===== config.mk =====
export PLATFORM = ihp-sg13g2
export DESIGN_NAME = max_pool_stream
export DESIGN_NICKNAME = d
export VERILOG_FILES = /design/src/rtl/max_pool_stream.sv
export SDC_FILE = /design/constraint.sdc
export NUM_CORES = 2
export LEC_CHECK = 0
export BUFFER_PORTS_ARGS = -buffer_cell sg13g2_buf_2
export CAP_MARGIN = 20
export CORE_MARGIN = 20
export CORE_UTILIZATION = 60
export DETAILED_ROUTE_END_ITERATION = 12
export GPL_TIMING_DRIVEN = 0
export PLACE_DENSITY = 0.79
export SETUP_SLACK_MARGIN = 0.2
export SLEW_MARGIN = 20
export SYNTH_ARGS = -nofsm -noshare
export SYNTH_HDL_FRONTEND = slang
export SYNTH_SLANG_ARGS = --single-unit

===== constraint.sdc =====
create_clock -name clk -period 5.4 [get_ports clk]
set_input_delay 0.81 -clock clk [delete_from_list [all_inputs] [get_ports clk]]
set_output_delay 0.81 -clock clk [all_outputs]
set_load 0.005 [all_outputs]

===== src/rtl/max_pool_stream.sv =====
// Streaming 2x2 / stride-2 pooling engine (max or floor-average) for raster-scan feature maps.
// Top-row pair results are parked in a half-width line buffer until the matching bottom row arrives.
module max_pool_stream #(
    parameter int DATA_SIZE = 16,
    parameter int CHANNELS  = 6,
    parameter int IMG_W     = 28,
    parameter int IMG_H     = 28,
    parameter int POOL_MODE = 0
) (
    input  logic                          clk,
    input  logic                          rst_n,
    input  logic                          in_valid,
    output logic                          in_ready,
    input  logic [CHANNELS*DATA_SIZE-1:0] in_data,
    output logic                          out_valid,
    input  logic                          out_ready,
    output logic [CHANNELS*DATA_SIZE-1:0] out_data,
    output logic                          out_last
);

    // Partial sums need one guard bit; the final four-sample sum needs two.
    localparam int PW       = DATA_SIZE + 1;
    localparam int SW       = DATA_SIZE + 2;
    localparam int COL_W    = $clog2(IMG_W);
    localparam int ROW_W    = $clog2(IMG_H);
    localparam int LB_DEPTH = IMG_W / 2;
    localparam int LB_AW    = (LB_DEPTH > 1) ? $clog2(LB_DEPTH) : 1;
    localparam bit AVG_MODE = (POOL_MODE == 32'sd1);
    localparam logic [COL_W-1:0] COL_LAST = COL_W'(IMG_W - 1);
    localparam logic [ROW_W-1:0] ROW_LAST = ROW_W'(IMG_H - 1);

    logic [COL_W-1:0]             col_r;
    logic [ROW_W-1:0]             row_r;
    logic [CHANNELS*DATA_SIZE-1:0] left_r;
    logic [CHANNELS*PW-1:0]       linebuf_r [LB_DEPTH];
    logic                         out_valid_r;
    logic [CHANNELS*DATA_SIZE-1:0] out_data_r;
    logic                         out_last_r;

    logic                         in_ready_s;
    logic                         accept_s;
    logic                         load_s;
    logic                         store_s;
    logic                         last_s;
    logic [LB_AW-1:0]             lb_idx_s;
    logic [CHANNELS*PW-1:0]       lb_rd_s;
    logic [CHANNELS*PW-1:0]       pair_s;
    logic [CHANNELS*DATA_SIZE-1:0] result_s;

    // Horizontal combine of two raw samples; result carries a guard bit.
    function automatic logic [PW-1:0] pair_combine(input logic [DATA_SIZE-1:0] a,
                                                   input logic [DATA_SIZE-1:0] b);
        logic [PW-1:0] ax;
        logic [PW-1:0] bx;
        logic [PW-1:0] res;
        ax = {a[DATA_SIZE-1], a};
        bx = {b[DATA_SIZE-1], b};
        if (AVG_MODE) begin
            res = ax + bx;
        end else if ($signed(bx) > $signed(ax)) begin
            res = bx;
        end else begin
            res = ax;
        end
        return res;
    endfunction

    // Vertical combine of the upper (buffered) and lower pair; average floors via the shift.
    function automatic logic [DATA_SIZE-1:0] final_combine(input logic [PW-1:0] up,
                                                           input logic [PW-1:0] low);
        logic [SW-1:0]        ux;
        logic [SW-1:0]        lx;
        logic [SW-1:0]        sum_v;
        logic [DATA_SIZE-1:0] res;
        ux    = {up[PW-1], up};
        lx    = {low[PW-1], low};
        sum_v = ux + lx;
        if (AVG_MODE) begin
            res = DATA_SIZE'(sum_v >> 2'd2);
        end else if ($signed(lx) > $signed(ux)) begin
            res = DATA_SIZE'(lx);
        end else begin
            res = DATA_SIZE'(ux);
        end
        return res;
    endfunction

    // Handshake decode, line-buffer addressing and per-channel datapath.
    always_comb begin
        in_ready_s = 1'b0;
        accept_s   = 1'b0;
        load_s     = 1'b0;
        store_s    = 1'b0;
        last_s     = 1'b0;
        lb_idx_s   = '0;
        lb_rd_s    = '0;
        pair_s     = '0;
        result_s   = '0;

        in_ready_s = rst_n && (!out_valid_r || out_ready);
        accept_s   = in_valid && in_ready_s;
        store_s    = accept_s && col_r[0] && !row_r[0];
        load_s     = accept_s && col_r[0] && row_r[0];
        last_s     = (row_r == ROW_LAST) && (col_r == COL_LAST);
        lb_idx_s   = LB_AW'(col_r >> 1'b1);
        lb_rd_s    = linebuf_r[lb_idx_s];
        for (int c = 0; c < CHANNELS; c++) begin
            pair_s[c*PW +: PW] = pair_combine(left_r[c*DATA_SIZE +: DATA_SIZE],
                                              in_data[c*DATA_SIZE +: DATA_SIZE]);
            result_s[c*DATA_SIZE +: DATA_SIZE] = final_combine(lb_rd_s[c*PW +: PW],
                                                               pair_s[c*PW +: PW]);
        end
    end

    // Raster position: col wraps into row, row wraps at the frame boundary.
    always_ff @(posedge clk) begin
        if (!rst_n) begin
            col_r <= '0;
            row_r <= '0;
        end else if (accept_s) begin
            if (col_r == COL_LAST) begin
                col_r <= '0;
                if (row_r == ROW_LAST) begin
                    row_r <= '0;
                end else begin
                    row_r <= row_r + ROW_W'(1);
                end
            end else begin
                col_r <= col_r + COL_W'(1);
            end
        end else begin
            col_r <= col_r;
            row_r <= row_r;
        end
    end

    // Left pixel of the current horizontal pair.
    always_ff @(posedge clk) begin
        if (!rst_n) begin
            left_r <= '0;
        end else if (accept_s && !col_r[0]) begin
            left_r <= in_data;
        end else begin
            left_r <= left_r;
        end
    end

    // Top-row pair results; contents are meaningless until rewritten, so no reset.
    always_ff @(posedge clk) begin
        if (store_s) begin
            linebuf_r[lb_idx_s] <= pair_s;
        end
    end

    // Single-entry output register; a load in the same cycle as a pop wins.
    always_ff @(posedge clk) begin
        if (!rst_n) begin
            out_valid_r <= 1'b0;
            out_data_r  <= '0;
            out_last_r  <= 1'b0;
        end else if (load_s) begin
            out_valid_r <= 1'b1;
            out_data_r  <= result_s;
            out_last_r  <= last_s;
        end else if (out_ready) begin
            out_valid_r <= 1'b0;
            out_data_r  <= out_data_r;
            out_last_r  <= out_last_r;
        end else begin
            out_valid_r <= out_valid_r;
            out_data_r  <= out_data_r;
            out_last_r  <= out_last_r;
        end
    end

    assign in_ready  = in_ready_s;
    assign out_valid = out_valid_r;
    assign out_data  = out_data_r;
    assign out_last  = out_last_r;

endmodule


==> impl_metrics.ini <==
[final_layout]
finalNetCount = 10500
layoutNonFillerInstCount = 10400
final_util = 0.727
final_common_cell = o21ai_1
drive_gt1_frac = 0.0809
most-common-layout-cells = 1554 x o21ai_1, 1552 x dfrbpq_1, 1552 x tiehi
area_growth_pct = 20.1

[timing]
slew_headroom = 0.641
finalSetupViolCount = 0
finalHoldViolations = 0
maxSlewViolCount = 0
drv_fanout = 3
fmax_ghz = 0.189
fin_crit_sh = 0.982
post-route-min-period_ps = 5300
clock_skew_ps = 34.6
rsz0062_at_grt = false
setup_slack_ps = 98.9
worst_slew_pin_slew_ps = 901
whs_ps = 282

[cts]
path_clk_slew_ps = 30
clkLatencyLatePin_ps = 460
cts_buffer_depth = 4
cts_tree = done
cts-root-buf = buf_16
cts_sinks = 1552
cts_buffers = 243
hold_buffers = 0
cts_max_level = 5

[critical_path]
path_buf_inv = 16
worst_path_most_repeated_cell = buf_2
startpoint_type = flip-flop
end_kind = flip-flop
critical_path.top_delay_family = buffers and inverters
critPathMaxStageDelay_ps = 340
r2r_setup_slack_ps = 100
critical_path_arrival_ps = 5620
path_class = reg2reg
critPathMaxFanout = 8
cp.required_ps = 5720
crit_slowest_cell = buf_2

[pwr]
powerDensity_nw_per_um2 = 167
ir_worst_vdd_uv = 4620
total_power_uw = 28700
cellLeakagePower_uw = 5.18

[grt]
grt_use_metal4 = 0.0733
grt_pass1_vias = 67100
grt_use_total = 0.211
use_metal3 = 0.335
grt_antenna_before_repair = 11
grt_pass1_wl_um = 638000
grtUsagemetal2 = 0.436
grt_remaining_overflow = 0
grt_max_degree = 17
grt-busiest-layer = Metal2

[synth]
ys_warn_count = 1
seq_area_frac_synth = 0.533
syn_inst = 7814
syn_area_um2 = 143000
ys_types = 40
synth-main-ff-cell = dfrbpq_1
avgSynthCellArea_um2 = 18.3
yosys_register_bits = 1552

[detailed_routing]
wire_per_inst_um = 45.5
viasPerCell = 6.96
drt_wl_total_um = 473000
drc = 0
drt_iter0_drc = 7438
drtPass1Iterations = 5
vias = 72300
drt.antenna.violating_nets = 0

[floorplan]
rows = 128
nWellTaps = 0
die_height_um = 528
start_util = 0.605
ios = 199
die_x_um = 528
coreArea_um2 = 236000
die_area_um2 = 278000

[outcome]
outcome = complete, but fails checks
violations = max-fanout violations

[placed_design]
dp_cells = 10100
dp_hpwl_um = 369000
place_congestion = 0.521
portBuffers = 148
post-place-ws_ps = -2640

[job]
maxCapViolations = 0

[min_path]
min_path_type = reg2reg
==> cell usage after synthesis, types with 7 or more instances <==
master	instances	area (um2)
a21oi_2	13	189
and2_1	90	816
a22oi_1	51	553
mux2_2	9	180
a21oi_1	349	3170
inv_1	203	1100
nor2_1	291	2110
buf_4	113	1640
o21ai_1	1554	14100
mux4_1	337	12800
a221oi_1	52	755
dfrbpq_1	1552	76000
or3_1	7	88.9
nor4_1	29	316
nand2_1	1507	10900
or2_1	35	318
buf_8	35	826
nor3_1	40	363
nand3_1	60	544
buf_1	605	4390
nand2b_1	150	1360
a21o_1	23	292
xor2_1	24	348
and4_1	18	261
nor2b_1	93	844
nand3b_1	9	114
xnor2_1	63	914
nand4_1	48	523
buf_2	154	1400
mux2_1	254	4610
and3_1	22	279
==> flip-flops by register name, indices dropped and copies added (netlist names), named ones only <==
name / flops
col_r: 5
left_r: 96
linebuf_r: 1344
out_data: 96
out_last: 1
out_valid: 1
row_r: 5
==> final timing paths <==
kind,from,to,cells past startpoint
min reg2reg,linebuf_r[6][16]$_DFFE_PP_,linebuf_r[6][16]$_DFFE_PP_,2
min,linebuf_r[6][16]$_DFFE_PP_,linebuf_r[6][16]$_DFFE_PP_,2
max reg2reg,flip-flop,out_data[92]$_SDFFE_PN0P_,26
max,flip-flop,out_data[92]$_SDFFE_PN0P_,26
==> cells by family after synthesis <==
logic type | share of synthesized area
DFF | 0.533
xor gates and xnor gates | 0.00885
and+or+nand+nor | 0.135
buffers and inverters | 0.0662
other | 0.0000509
muxes | 0.124
AOI/OAI and AO/OA | 0.134
==> routing by layer <==
| layer | share of wire | wire [um] |
|---|---|---|
| Metal2 | 0.39 | 185000 |
| Metal3 | 0.43 | 204000 |
| Metal5 | 0.027 | 12600 |
| Metal4 | 0.15 | 72100 |
==> per-stage QoR <==
stage	TNS [ps]	instance area (um2)
floorplan	0	154000
global placement	0	155000
detailed placement	-169730	160000
CTS	0	171000
global route	0	171000
finish	0	171000
==> area by class of cell <==
cell class              count  area, um2
flip-flops and latches   1552      76000
multi-input cells        5149      57200
clock buffers             245      11100
diodes                      9       49.0
repair buffers            772       6280
tie cells                1552      11300
plain buffers             909       8350
fillers                  9965      64400
inverters                 203       1100
==> worst min-delay path, cell delays in order (launching register included) <==
cell,delay [ps]
dfrbpq_1,170
nand2_1,40
o21ai_1,40
==> timing repair <==
| item | CTS | global route |
|---|---|---|
| resized for setup | 121 | 22 |
| endpoints found under the setup margin | 95 | 34 |
| setup buffers | 0 | 1 |
| pin swaps | 0 | 1 |
| gates cloned | 0 | 0 |
==> power breakdown <==
group	switching (uW)	internal [uW]
logic	1530	992
registers	73.7	15900
clock network	3600	6600
total	5200	23500
No activity file was read; power rests on OpenSTA's default activity.
